File: config.mk
export PLATFORM = ihp-sg13g2
export DESIGN_NAME = display_scan_controller
export DESIGN_NICKNAME = d
export VERILOG_FILES = /design/src/rtl/display_scan_controller.sv
export SDC_FILE = /design/constraint.sdc
export NUM_CORES = 1
export LEC_CHECK = 0
export BUFFER_PORTS_ARGS = -buffer_cell sg13g2_buf_4
export CAP_MARGIN = 20
export CORE_ASPECT_RATIO = 1.2
export CORE_MARGIN = 35
export CORE_UTILIZATION = 49
export CTS_CLUSTER_DIAMETER = 150
export DETAILED_ROUTE_END_ITERATION = 8
export PLACE_DENSITY = 0.8
export SLEW_MARGIN = 10
export SYNTH_ARGS = -nofsm -noshare
export SYNTH_HDL_FRONTEND = slang
export SYNTH_SLANG_ARGS = --single-unit
export TNS_END_PERCENT = 10
File: constraint.sdc
create_clock -name clock -period 1.31 [get_ports clock]
set_input_delay 0.131 -clock clock [delete_from_list [all_inputs] [get_ports clock]]
set_output_delay 0.131 -clock clock [all_outputs]
set_load 0.02 [all_outputs]
File: src/rtl/display_scan_controller.sv
// display_scan_controller
//   Time-multiplexes NUM_DIGITS nibbles onto one shared segment decoder and
//   drives one-hot digit enables. The frame is double-buffered: the producer
//   loads a staging buffer, which becomes the active frame only at the frame
//   boundary. Each digit is preceded by a blanking gap so the registered
//   decoder settles before its enable rises.
//
// Ports
//   clock, reset   system clock, synchronous active-high reset
//   load           producer strobe, accepted only while load_ready is high
//   load_ready     staging buffer free (no commit pending)
//   data_in        digit k = data_in[4k+3:4k]
//   blank_in       per-digit blank mask, 1 = digit dark
//   load_ack       1-cycle pulse when staged data becomes the active frame
//   binary_number  nibble to the segment decoder
//   digit_enable   one-hot active-high digit drive
//   frame_start    1-cycle pulse on the first BLANK cycle of digit 0
module display_scan_controller #(
  parameter int NUM_DIGITS   = 4,
  parameter int DWELL_CYCLES = 50000,
  parameter int BLANK_CYCLES = 2
) (
  input  logic                    clock,
  input  logic                    reset,
  input  logic                    load,
  output logic                    load_ready,
  input  logic [4*NUM_DIGITS-1:0] data_in,
  input  logic [NUM_DIGITS-1:0]   blank_in,
  output logic                    load_ack,
  output logic [3:0]              binary_number,
  output logic [NUM_DIGITS-1:0]   digit_enable,
  output logic                    frame_start
);

  localparam int MAX_CYC = (DWELL_CYCLES > BLANK_CYCLES) ? DWELL_CYCLES : BLANK_CYCLES;
  localparam int CW      = (MAX_CYC > 1) ? $clog2(MAX_CYC) : 1;
  localparam int IW      = $clog2(NUM_DIGITS);

  localparam logic [CW-1:0] DWELL_LAST = CW'(DWELL_CYCLES - 1);
  localparam logic [CW-1:0] BLANK_LAST = CW'(BLANK_CYCLES - 1);
  localparam logic [IW-1:0] LAST_DIGIT = IW'(NUM_DIGITS - 1);

  typedef enum logic {BLANK, SHOW} state_t;

  state_t                  state, state_next;
  logic [IW-1:0]           index, index_next;
  logic [CW-1:0]           count, count_next;
  logic                    running;
  logic                    boundary;
  logic                    pending;
  logic [4*NUM_DIGITS-1:0] staging_data, active_data, active_data_next;
  logic [NUM_DIGITS-1:0]   staging_mask, active_mask, active_mask_next;
  logic                    commit;
  logic [3:0]              nibble_next;
  logic [NUM_DIGITS-1:0]   enable_next;
  logic                    frame_start_next;

  // The cycle right after reset is an idle step with all outputs dark; the
  // first frame (and its frame_start pulse) begins on the following edge, so
  // the counters stay parked until 'running' is set.
  always_comb begin
    state_next = state;
    index_next = index;
    count_next = count;
    boundary   = 1'b0;
    if (running) begin
      unique case (state)
        BLANK: begin
          if (count == BLANK_LAST) begin
            state_next = SHOW;
            count_next = '0;
          end else begin
            count_next = count + CW'(1);
          end
        end
        SHOW: begin
          if (count == DWELL_LAST) begin
            state_next = BLANK;
            count_next = '0;
            if (index == LAST_DIGIT) begin
              index_next = '0;
              boundary   = 1'b1;
            end else begin
              index_next = index + IW'(1);
            end
          end else begin
            count_next = count + CW'(1);
          end
        end
        default: state_next = BLANK;
      endcase
    end
  end

  // Outputs are registered from the next-cycle view, so the decoder nibble
  // for a freshly committed frame is already correct in digit 0's first
  // BLANK cycle.
  always_comb begin
    commit           = boundary & pending;
    active_data_next = commit ? staging_data : active_data;
    active_mask_next = commit ? staging_mask : active_mask;
    nibble_next      = active_data_next[{index_next, 2'b00} +: 4];
    enable_next      = '0;
    if (state_next == SHOW && !active_mask_next[index_next])
      enable_next = NUM_DIGITS'(1) << index_next;
    frame_start_next = ~running | boundary;
  end

  always_ff @(posedge clock) begin
    if (reset) begin
      state         <= BLANK;
      index         <= '0;
      count         <= '0;
      running       <= 1'b0;
      pending       <= 1'b0;
      staging_data  <= '0;
      staging_mask  <= '0;
      active_data   <= '0;
      active_mask   <= '1;
      binary_number <= '0;
      digit_enable  <= '0;
      load_ack      <= 1'b0;
      frame_start   <= 1'b0;
    end else begin
      state         <= state_next;
      index         <= index_next;
      count         <= count_next;
      running       <= 1'b1;
      active_data   <= active_data_next;
      active_mask   <= active_mask_next;
      binary_number <= nibble_next;
      digit_enable  <= enable_next;
      load_ack      <= commit;
      frame_start   <= frame_start_next;
      // A load coinciding with a commit is dropped: pending is still set.
      if (commit) begin
        pending <= 1'b0;
      end else if (load && !pending) begin
        staging_data <= data_in;
        staging_mask <= blank_in;
        pending      <= 1'b1;
      end
    end
  end

  assign load_ready = ~pending;

endmodule

==> impl_results.md, run 1 <==
- Primary FF master, synth: dfrbpq_1
- Max H-tree Level: 4
- Synth Warn #: 1
- Initial core utilization: 0.517
- Relative slew slack: 0.879
- Die width: 173 um
- Largest net degree at the start of global routing: 17
- Slew @ Worst Pin: 0.302 ns
- Core box area: 0.0120 mm2
- Leading cell type in the layout, fill and taps excluded: nand2_1
- Clock sinks: 71
- Worst-Skew Late Latency: 0.34 ns
- CTS tree: built
- Per-cell routed wire length: 21.9 um
- Sequential area share after synthesis: 0.559
- Mapped Area: 0.00622 mm2
- Root Buffer: buf_4
- Die area: 0.0334 mm2
- Netlist cell types: 31
- Worst Path Buf+Inv: 3
- Max cap viols: 0
- Multi-input gate area: 0.00267 mm2
- Tmin final: 1.37 ns
- Largest area contributor in the netlist: dfrbpq_1
- Synth top area share: 0.559
- Number of global-route vias before repair: 3071
- CP peak stage delay: 0.21 ns
- Peak VDD IR: 3.57 mV
- Via count: 3077
- Post-DP HPWL: 9260 um
- Worst min path class: primary input to flop
- Filler cells: 546
- Fin. max-slew vios: 0
- Avg Synthesized Cell Area: 16.7 um2
- Crit path max fanout: 8
- Max Fclk: 728 MHz
- Gr usage total: 0.0514
- Pleak: 0.261 uW
- Clk buf depth: 2
- Util after Layout: 0.726
- Core Rows: 31
- TritonRoute pass-1 iters: 4
- Drc violations: 0
- GP Congestion: 0.484
- PortBufs: 33
- Crit path kind: flop to flop
- Clk slew on worst S/H paths: 0.03 ns
- Crit-path cells: and4_2, nand4_1, buf_4, nor3_2, buf_8, buf_2, nor3_1, nor4_2, nor2_1
- Max-fanout violation count: 1
- Fin. Hold Viols: 0
- ANT nets after route: 0
- Violated checks: fanout limit, setup timing
- Crit path max-delay family: simple AND/OR/NAND/NOR gates
- Top cells by area, synth: dfrbpq_1 56%, nand2_1 9.6%, a21oi_1 6.1%
- Most frequent cells in the layout: 80 x nand2_1, 71 x tiehi, 66 x dfrbpq_1
- Final worst path period share: 1.05
- Area Growth Syn to Fin: 40.4%
- Num CTS Buffers: 17
- Initial antenna violation count: 0
- Outcome: finished with violations
- Gr ovfl total: 0
- Post-route setup slack: -0.0629 ns
- Layout cell share with drive strength beyond 1: 0.189
- Ports: 34
- Final setup TNS: -0.290 ns
- Pwr dens: 551 mW/mm2
- # nets final: 592
- Synth Register Bits: 71
- Final setup viols: 9
- RSZ-0062 raised after global routing: true
- Final setup skew: 0.00569 ns
- Initial drt markers: 219
- Post-Synthesis Cells: 372
- Slowest CP cell: and4_2
- Worst path arrival time: 1.58 ns
- Die Y-Extent: 193 um
- First-pass GRT wire length: 19500 um
- Tapcell count: 0
- Critical Path RT: 1.52 ns
- N_diodes: 0
- Nature of the critical path startpoint: flop
- Register area: 0.00349 mm2
- Routed WL: 12700 um
- Via/cell ratio: 5.29
- CP Capture Type: flop
[tightest hold or removal path, stage by stage]
cell and delay [ns]:
buf_4 0.08, a21o_1 0.09, inv_1 0.05
[final cells by class]
| cell class | instances | area share |
|---|---|---|
| multi-input cells | 274 | 0.305 |
| tie cells | 71 | 0.0590 |
| repair buffers | 127 | 0.177 |
| flip-flops and latches | 71 | 0.399 |
| clock buffers | 23 | 0.0498 |
| clock inverters | 9 | 0.00561 |
| inverters | 7 | 0.00436 |
[registers in the layout (all words and copies together), names as in the netlist]
signal         count
binary_number      4
count             16
digit_enable       4
pending            1
active_data       16
staging_mask       4
load_ack           1
frame_start        1
staging_data      16
index              2
active_mask        4
running            1
state              1
[synth_stat cells (all sizes together) (2+ instances only)]
library cell	instances
or4	3
nand3	5
nor4	12
mux2	3
dfrbpq	71
xnor2	9
nor3	14
nand2	90
buf	19
and3	2
nand2b	3
xor2	9
and4	2
a21oi	49
and2	3
inv	7
nand4	7
o21ai	10
nor2	48
[path summary, 6_finish.rpt]
check / from / endpoint / slack (ns) / cells past startpoint
setup / recovery: count[1] / binary_number[0] / -0.06 / 9
hold / removal: reset / state / 0.06 / 3
hold reg to reg: active_mask[3] / digit_enable[3] / 0.27 / 1
setup reg to reg: count[1] / binary_number[0] / -0.06 / 9
[timing repair]
action,CTS,global route
setup buffers,0,5
hold buffers,21,1
resized for setup,4,20
setup endpoints to repair,9,40
pin swaps,0,15
hold endpoints to repair,22,1
[metal layers]
layer | global-route usage | part of all wire | routed length (um) | vias up
Metal1 | - | - | - | 1641
Metal2 | 0.150 | 0.59 | 7460 | 1327
Metal3 | 0.0645 | 0.35 | 4420 | 109
Metal4 | 0.00241 | 0.067 | 849 | 0
Metal5 | 0 | 0 | 0 | -
[where the power goes]
part           internal, uW  switching (uW)  total (uW)
clock                   992             627        1620
sequential             2970            19.2        2990
combinational           102             107         209
[cells by family after synthesis]
logic type	after synthesis	share of synthesized area
AND/OR/NAND/NOR	193	0.261
flip-flops	71	0.559
AO/OA/AOI/OAI	60	0.0942
buffers and inverters	26	0.0344
XOR/XNOR	18	0.0420
multiplexers	3	0.00875
other	1	0.00117
[per-stage QoR]
| stage | hold slack, ns | power [uW] | setup slack (ns) | cell area, um2 | cells |
|---|---|---|---|---|---|
| 6_report | 0.0641 | 4820 | -0.0629 | 8740 | 582 |
| 5_1_grt | 0.0614 | 4960 | -0.148 | 8740 | 582 |
| 4_1_cts | 0.00472 | 4820 | -0.0425 | 8510 | 576 |
| 3_5_place_dp | 0.262 | 3180 | -0.0662 | 7660 | 523 |
| 3_3_place_gp | 0.254 | 3170 | -0.0331 | 7660 | 523 |
| 2_1_floorplan | 0.234 | 3100 | -0.0620 | 6750 | 442 |
Power figures use the tool's default switching activity.
==> run 2, diff against run 1 <==
SETUP_SLACK_MARGIN = 0.02   (was unset)
==> impl_results.md, run 2 (synthesis gave the netlist of run 1 again) <==
- Outcome: finished with violations
- Violated checks: fanout limit, setup timing
- Hold wc startpoint: reset
- Slowest CP cell: or4_1
- Crit path kind: flop to flop
- Worst Path Buf+Inv: 2 (-1)
- Root Buffer: buf_4
- Tmin final: 1.34 ns (-0.0292 ns)
- Relative slew slack: 0.875 (-0.00469)
- GP Congestion: 0.484 (unchanged)
- Critical Path RT: 1.52 ns (about the same)
- Tapcell count: 0 (unchanged)
- Die area: 0.0334 mm2 (unchanged)
- Final setup skew: 0.00389 ns (-0.00180 ns)
- Core box area: 0.0120 mm2 (unchanged)
- Per-cell routed wire length: 21.6 um (-1.1%)
- Ports: 34 (unchanged)
- PortBufs: 33 (unchanged)
- Initial drt markers: 157 (-28%)
- Final Power: 4800 uW (-0.24%)
- CTS tree: built
- Flop2flop setup slack: -0.03 ns (+0.03 ns)
- Largest regs: active_data (16), count (16), staging_data (16)
- Critical Path Most Common Cell: or4_1
- Layout cell share with drive strength beyond 1: 0.206 (+0.0172)
- Via count: 3072 (-0.16%)
- Drc violations: 0 (unchanged)
- Max H-tree Level: 4 (unchanged)
- Max cap viols: 0 (unchanged)
- Max-fanout violation count: 1 (unchanged)
- Hold WS: 0.0646 ns (+0.000406 ns)
- Post-route setup slack: -0.0337 ns (+0.0292 ns)
- Peak VDD IR: 4.71 mV (+32%)
- RSZ-0062 raised after global routing: true
- Crit path max-delay family: simple AND/OR/NAND/NOR gates
- Pleak: 0.261 uW (about the same)
- Worst-Skew Late Latency: 0.33 ns (about the same)
- First-pass GRT wire length: 19300 um (-1.2%)
- Crit path max fanout: 6 (-2)
- Max Fclk: 744 MHz (+2.2%)
- Slew @ Worst Pin: 0.314 ns (+0.0118 ns)
- Most frequent cells in the layout: 73 x nand2_1, 71 x tiehi, 66 x dfrbpq_1
- Pwr dens: 545 mW/mm2 (-1.1%)
- Final worst path period share: 1.03 (-0.0223)
- N_diodes: 0 (unchanged)
- ANT nets after route: 0 (unchanged)
- Clk buf depth: 2 (unchanged)
- FF-to-FF path depth: 8 (-1)
- Nature of the critical path startpoint: flop
- Final setup viols: 9 (unchanged)
- Largest net degree at the start of global routing: 17 (unchanged)
- Initial core utilization: 0.517 (unchanged)
- Via/cell ratio: 5.28 (-0.16%)
- Worst path arrival time: 1.55 ns (-0.03 ns)
- Number of global-route vias before repair: 3077 (+0.20%)
- Worst min path class: primary input to flop
- TritonRoute pass-1 iters: 4 (unchanged)
- Post-DP Area: 0.00766 mm2 (unchanged)
- Core Rows: 31 (unchanged)
- Design Area, Final: 0.00881 mm2 (+0.83%)
- WHS Path Cells: 3 (unchanged)
- Gr usage total: 0.0504 (-0.000956)
- Worst reg2reg path startpoint: running
- Leading cell type in the layout, fill and taps excluded: nand2_1
- Clock sinks: 71 (unchanged)
- Initial antenna violation count: 0 (unchanged)
- Fin. Hold Viols: 0 (unchanged)
- Routed WL: 12600 um (-1.1%)
- Fin. max-slew vios: 0 (unchanged)
- Area Growth Syn to Fin: 41.5%
- Crit-path cells: and4_2, nand4_1, buf_4, or4_1, buf_8, nor2_1, or4_1, a21oi_2
- Worst Hold End: state
- Dpl ws: -0.0662 ns (unchanged)
- CP peak stage delay: 0.26 ns (+0.05 ns)
- Post-DP HPWL: 9260 um (unchanged)
- Die Y-Extent: 193 um (unchanged)
- Die width: 173 um (unchanged)
- # nets final: 592 (unchanged)
- Clk slew on worst S/H paths: 0.03 ns (about the same)
- Num CTS Buffers: 17 (unchanged)
- CP Capture Type: flop
- Gr ovfl total: 0 (unchanged)
- Worst reg2reg path endpoint: binary_number[3]
-- run 2: metrics by stage --
stage / utilization / cells / TNS [ns]
CTS: 0.710 / 576 / -0.131
detailed placement: 0.636 / 523 / -0.220
global placement: 0.636 / 523 / -0.0463
global route: 0.732 / 582 / -2.32
floorplan: - / 442 / -0.784
finish: 0.732 / 582 / -0.144
-- run 2: metal layers --
layer   vias to the layer above  GRT usage  routed length, um  part of all wire
Metal5                        -          0                  0                 0
Metal4                        0    0.00254                836             0.066
Metal3                      110     0.0639               4390              0.35
Metal2                     1315      0.146               7360              0.58
Metal1                     1647          -                  -                 -
-- run 2: how the worst max path moves through the flow --
stage / cells after the start / start / slack, ns / endpoint
CTS: 7 / count[2] / -0.04 / binary_number[1]
global placement: 9 / count[9] / -0.03 / binary_number[0]
finish: 8 / running / -0.03 / binary_number[3]
floorplan: 6 / running / -0.06 / active_data[10]
detailed placement: 9 / count[9] / -0.07 / binary_number[0]
global route: 8 / count[1] / -0.11 / binary_number[1]
-- run 2: report_power, final --
part / total [uW] / switching (uW) / internal (uW)
combinational: 209 / 106 / 102
sequential: 2990 / 18.8 / 2970
clock: 1610 / 616 / 991
total: 4800 / 741 / 4060
-- run 2: area by class of cell --
cell class	count	area, um2
Clock buffer	23	435
Multi-Input combinational cell	274	2710
Tie cell	71	515
Inverter	7	38.1
Fill cell	527	3230
Timing Repair Buffer	127	1570
Sequential cell	71	3490
Clock inverter	9	49.0
-- run 2: worst register-to-register path: stages (launching register included) --
cell,delay [ns]
dfrbpq_2,0.19
and4_2,0.20
nand4_1,0.11
buf_4,0.12
or4_1,0.26
buf_8,0.12
nor2_1,0.07
or4_1,0.10
a21oi_2,0.05
-- run 2: timing repair --
action | 4_1_cts | 5_1_grt
setup buffers | 0 | 5
pin swaps | 4 | 19
setup endpoints to repair | 22 | 41
hold endpoints to repair | 22 | 1
hold buffers | 21 | 1
resized for setup | 8 | 28
==> run 3, diff against run 2 <==
ABC_AREA = 1   (was unset)
==> impl_results.md, run 3 <==
- Synth Warn #: 1 (unchanged)
- Slew @ Worst Pin: 0.214 ns (-0.100 ns)
- Max Fclk: 680 MHz (-8.6%)
- ANT nets after route: 0 (unchanged)
- Worst min path class: flop to flop
- Violated checks: fanout limit, setup timing
- Largest regs: active_data (16), count (16), staging_data (16)
- Area Growth Syn to Fin: 44.6%
- Post-DP Area: 0.00763 mm2 (-0.38%)
- Drc violations: 0 (unchanged)
- Worst path arrival time: 1.68 ns (+0.13 ns)
- Gr ovfl total: 0 (unchanged)
- Design Area, Final: 0.00865 mm2 (-1.8%)
- RSZ-0062 raised after global routing: true
- Max H-tree Level: 4 (unchanged)
- TritonRoute pass-1 iters: 4 (unchanged)
- Most frequent cells in the layout: 102 x buf_1, 71 x tiehi, 63 x dfrbpq_1
- Slowest CP cell: dfrbpq_2
- Core Rows: 31 (unchanged)
- Pleak: 0.255 uW (-2.3%)
- Fin. max-slew vios: 0 (unchanged)
- Clk buf depth: 2 (unchanged)
- Pwr dens: 556 mW/mm2 (+2.0%)
- Initial antenna violation count: 0 (unchanged)
- Largest area contributor in the netlist: dfrbpq_1
- Final setup viols: 27 (+18)
- Metal4 WL: 442 um (-47%)
- Tapcell count: 0 (unchanged)
- CP peak stage delay: 0.19 ns (-0.07 ns)
- Synth top area share: 0.581 (+0.0222)
- Routed Metal2 length: 7010 um (-4.7%)
- Max-fanout violation count: 1 (unchanged)
- Synth Register Bits: 71 (unchanged)
- Fin. Hold Viols: 0 (unchanged)
- CP Capture Type: flop
- Dpl ws: -0.213 ns (-0.146 ns)
- Die width: 171 um (-1.1%)
- Routed WL: 11900 um (-5.6%)
- Post-route setup slack: -0.160 ns (-0.126 ns)
- # nets final: 641 (+8.3%)
- Die Y-Extent: 191 um (-1.2%)
- Avg Synthesized Cell Area: 15.8 um2 (-5.6%)
- Outcome: finished with violations
- Top cells by area, synth: dfrbpq_1 58%, o21ai_1 6.1%, nand2_1 5.2%
- Highest metal used: Metal4
- Post-DP HPWL: 9040 um (-2.4%)
- Number of global-route vias before repair: 3156 (+2.6%)
- Sequential area share after synthesis: 0.581 (+0.0222)
- Crit-path cells: nand2_2, nor2b_2, nand2_2, nor2_2, nand3_1, nor2_2, nand3_1, buf_4, buf_4, nand2_1, o21ai_1, nand2_1, nand3_1, a21oi_1
- Gr usage total: 0.0513 (+0.000905)
- Netlist cell types: 24 (-23%)
- Critical Path RT: 1.52 ns (about the same)
- Primary FF master, synth: dfrbpq_1
- Via count: 3083 (+0.36%)
- Initial drt markers: 127 (-19%)
- Num CTS Buffers: 17 (unchanged)
- CTS tree: built
- Nature of the critical path startpoint: flop
- Routed Metal3 length: 4420 um (+0.82%)
- Largest net degree at the start of global routing: 17 (unchanged)
- Core box area: 0.0118 mm2 (-1.9%)
- PortBufs: 33 (unchanged)
- Final setup skew: 0.00422 ns (+0.000325 ns)
- Top-count cell post-synth: dfrbpq_1
- Top cells by count, synth: 71 x dfrbpq_1, 54 x inv_1, 43 x nand2_1, 41 x nor2_1, 40 x o21ai_1
- Layout cell share with drive strength beyond 1: 0.165 (-0.0411)
- Final worst path period share: 1.12 (+0.0963)
- Tmin final: 1.47 ns (+0.126 ns)
- Filler cells: 546 (+3.6%)
- Clock sinks: 71 (unchanged)
- Ports: 34 (unchanged)
- Max cap viols: 0 (unchanged)
- Worst-Skew Late Latency: 0.34 ns (about the same)
- Initial core utilization: 0.507 (-0.0103)
- Die area: 0.0327 mm2 (-2.4%)
- GP Congestion: 0.496 (+2.5%)
- Clk slew on worst S/H paths: 0.03 ns (about the same)
- Relative slew slack: 0.915 (+0.0399)
- Critical Path Most Common Cell: nand3_1
- Crit path kind: flop to flop
- Via/cell ratio: 4.89 (-7.3%)
- Root Buffer: buf_4
- Mapped Area: 0.00599 mm2 (-3.8%)
- N_diodes: 0 (unchanged)
- Peak VDD IR: 4.76 mV (+1.1%)
- Per-cell routed wire length: 18.9 um (-13%)
- Crit path max fanout: 6 (unchanged)
- Post-Synthesis Cells: 379 (+1.9%)
- Leading cell type in the layout, fill and taps excluded: buf_1
- First-pass GRT wire length: 19100 um (-1.2%)
## run 3: changes by cell type in the layout (fill, tap and decap cells not counted), moves of 10 or more
cell / previous run / this run
a21oi_1: 40 / 29
buf_1: 60 / 102
inv_1: 16 / 60
nand2_1: 73 / 40
nand2_2: 17 / 6
nand2b_1: 2 / 15
nand3_1: 5 / 19
nor2_1: 46 / 33
nor4_2: 10 / 0
o21ai_1: 10 / 40
## run 3: area by class of cell
cell class	count	area, um2	area share
flip-flops and latches	71	3490	0.404
multi-input cells	234	2100	0.243
repair buffers	168	1750	0.203
tie cells	71	515	0.0596
clock buffers	22	428	0.0495
inverters	55	310	0.0359
clock inverters	9	49.0	0.00566
## run 3: stage by stage
step / cells / TNS (ns) / hold slack (ns) / power [uW] / util
after CTS: 629 / -1.84 / 0.319 / 4830 / 0.727
after detailed placement: 565 / -2.51 / 0.297 / 3200 / 0.646
after floorplan: 449 / -0.0288 / 0.230 / 3120 / -
after global routing: 630 / -6.30 / 0.320 / 4950 / 0.733
after global placement: 565 / -0.927 / 0.296 / 3200 / 0.646
final: 630 / -2.16 / 0.337 / 4810 / 0.733
## run 3: routing by layer
layer / GRT usage / vias up
Metal5: 0 / -
Metal4: 0.000678 / 0
Metal3: 0.0711 / 65
Metal2: 0.141 / 1322
Metal1: - / 1696
## run 3: cell families (layout without fill, tap and decap cells)
group / count (synthesis) / in the layout / synth area share
compound gates: 71 / 71 / 0.108
xor+xnor: 1 / 1 / 0.00242
buf+inv: 73 / 254 / 0.0785
flops: 71 / 71 / 0.581
other cells: 1 / 71 / 0.00121
simple gates: 162 / 162 / 0.229
## run 3: repair_timing
item	4_1_cts	5_1_grt
hold buffers	22	0
resized for setup	9	16
endpoints found under the setup margin	35	40
endpoints found under the hold margin	24	0
setup buffers	11	1
pin swaps	16	13
cloned	0	0
## run 3: where the power goes
group	total, uW	switching, uW	internal (uW)
combinational	221	113	109
sequential	3010	25.1	2980
clock	1580	601	983
total	4810	739	4070
## run 3: final timing paths
| check | start | slack (ns) | to | cells past startpoint |
|---|---|---|---|---|
| setup / recovery | count[1] | -0.16 | binary_number[1] | 14 |
| hold / removal | staging_mask[2] | 0.34 | staging_mask[2] | 2 |
| setup reg to reg | count[1] | -0.16 | binary_number[1] | 14 |
| hold reg to reg | staging_mask[2] | 0.34 | staging_mask[2] | 2 |
## run 3: worst max-delay path: cells and delay by family, from the launching register on
family                 cells  cell delay [ns]
flip-flops                 1             0.19
AND/OR/NAND/NOR           10             0.77
AO/OA/AOI/OAI              2             0.15
buffers and inverters      2             0.22
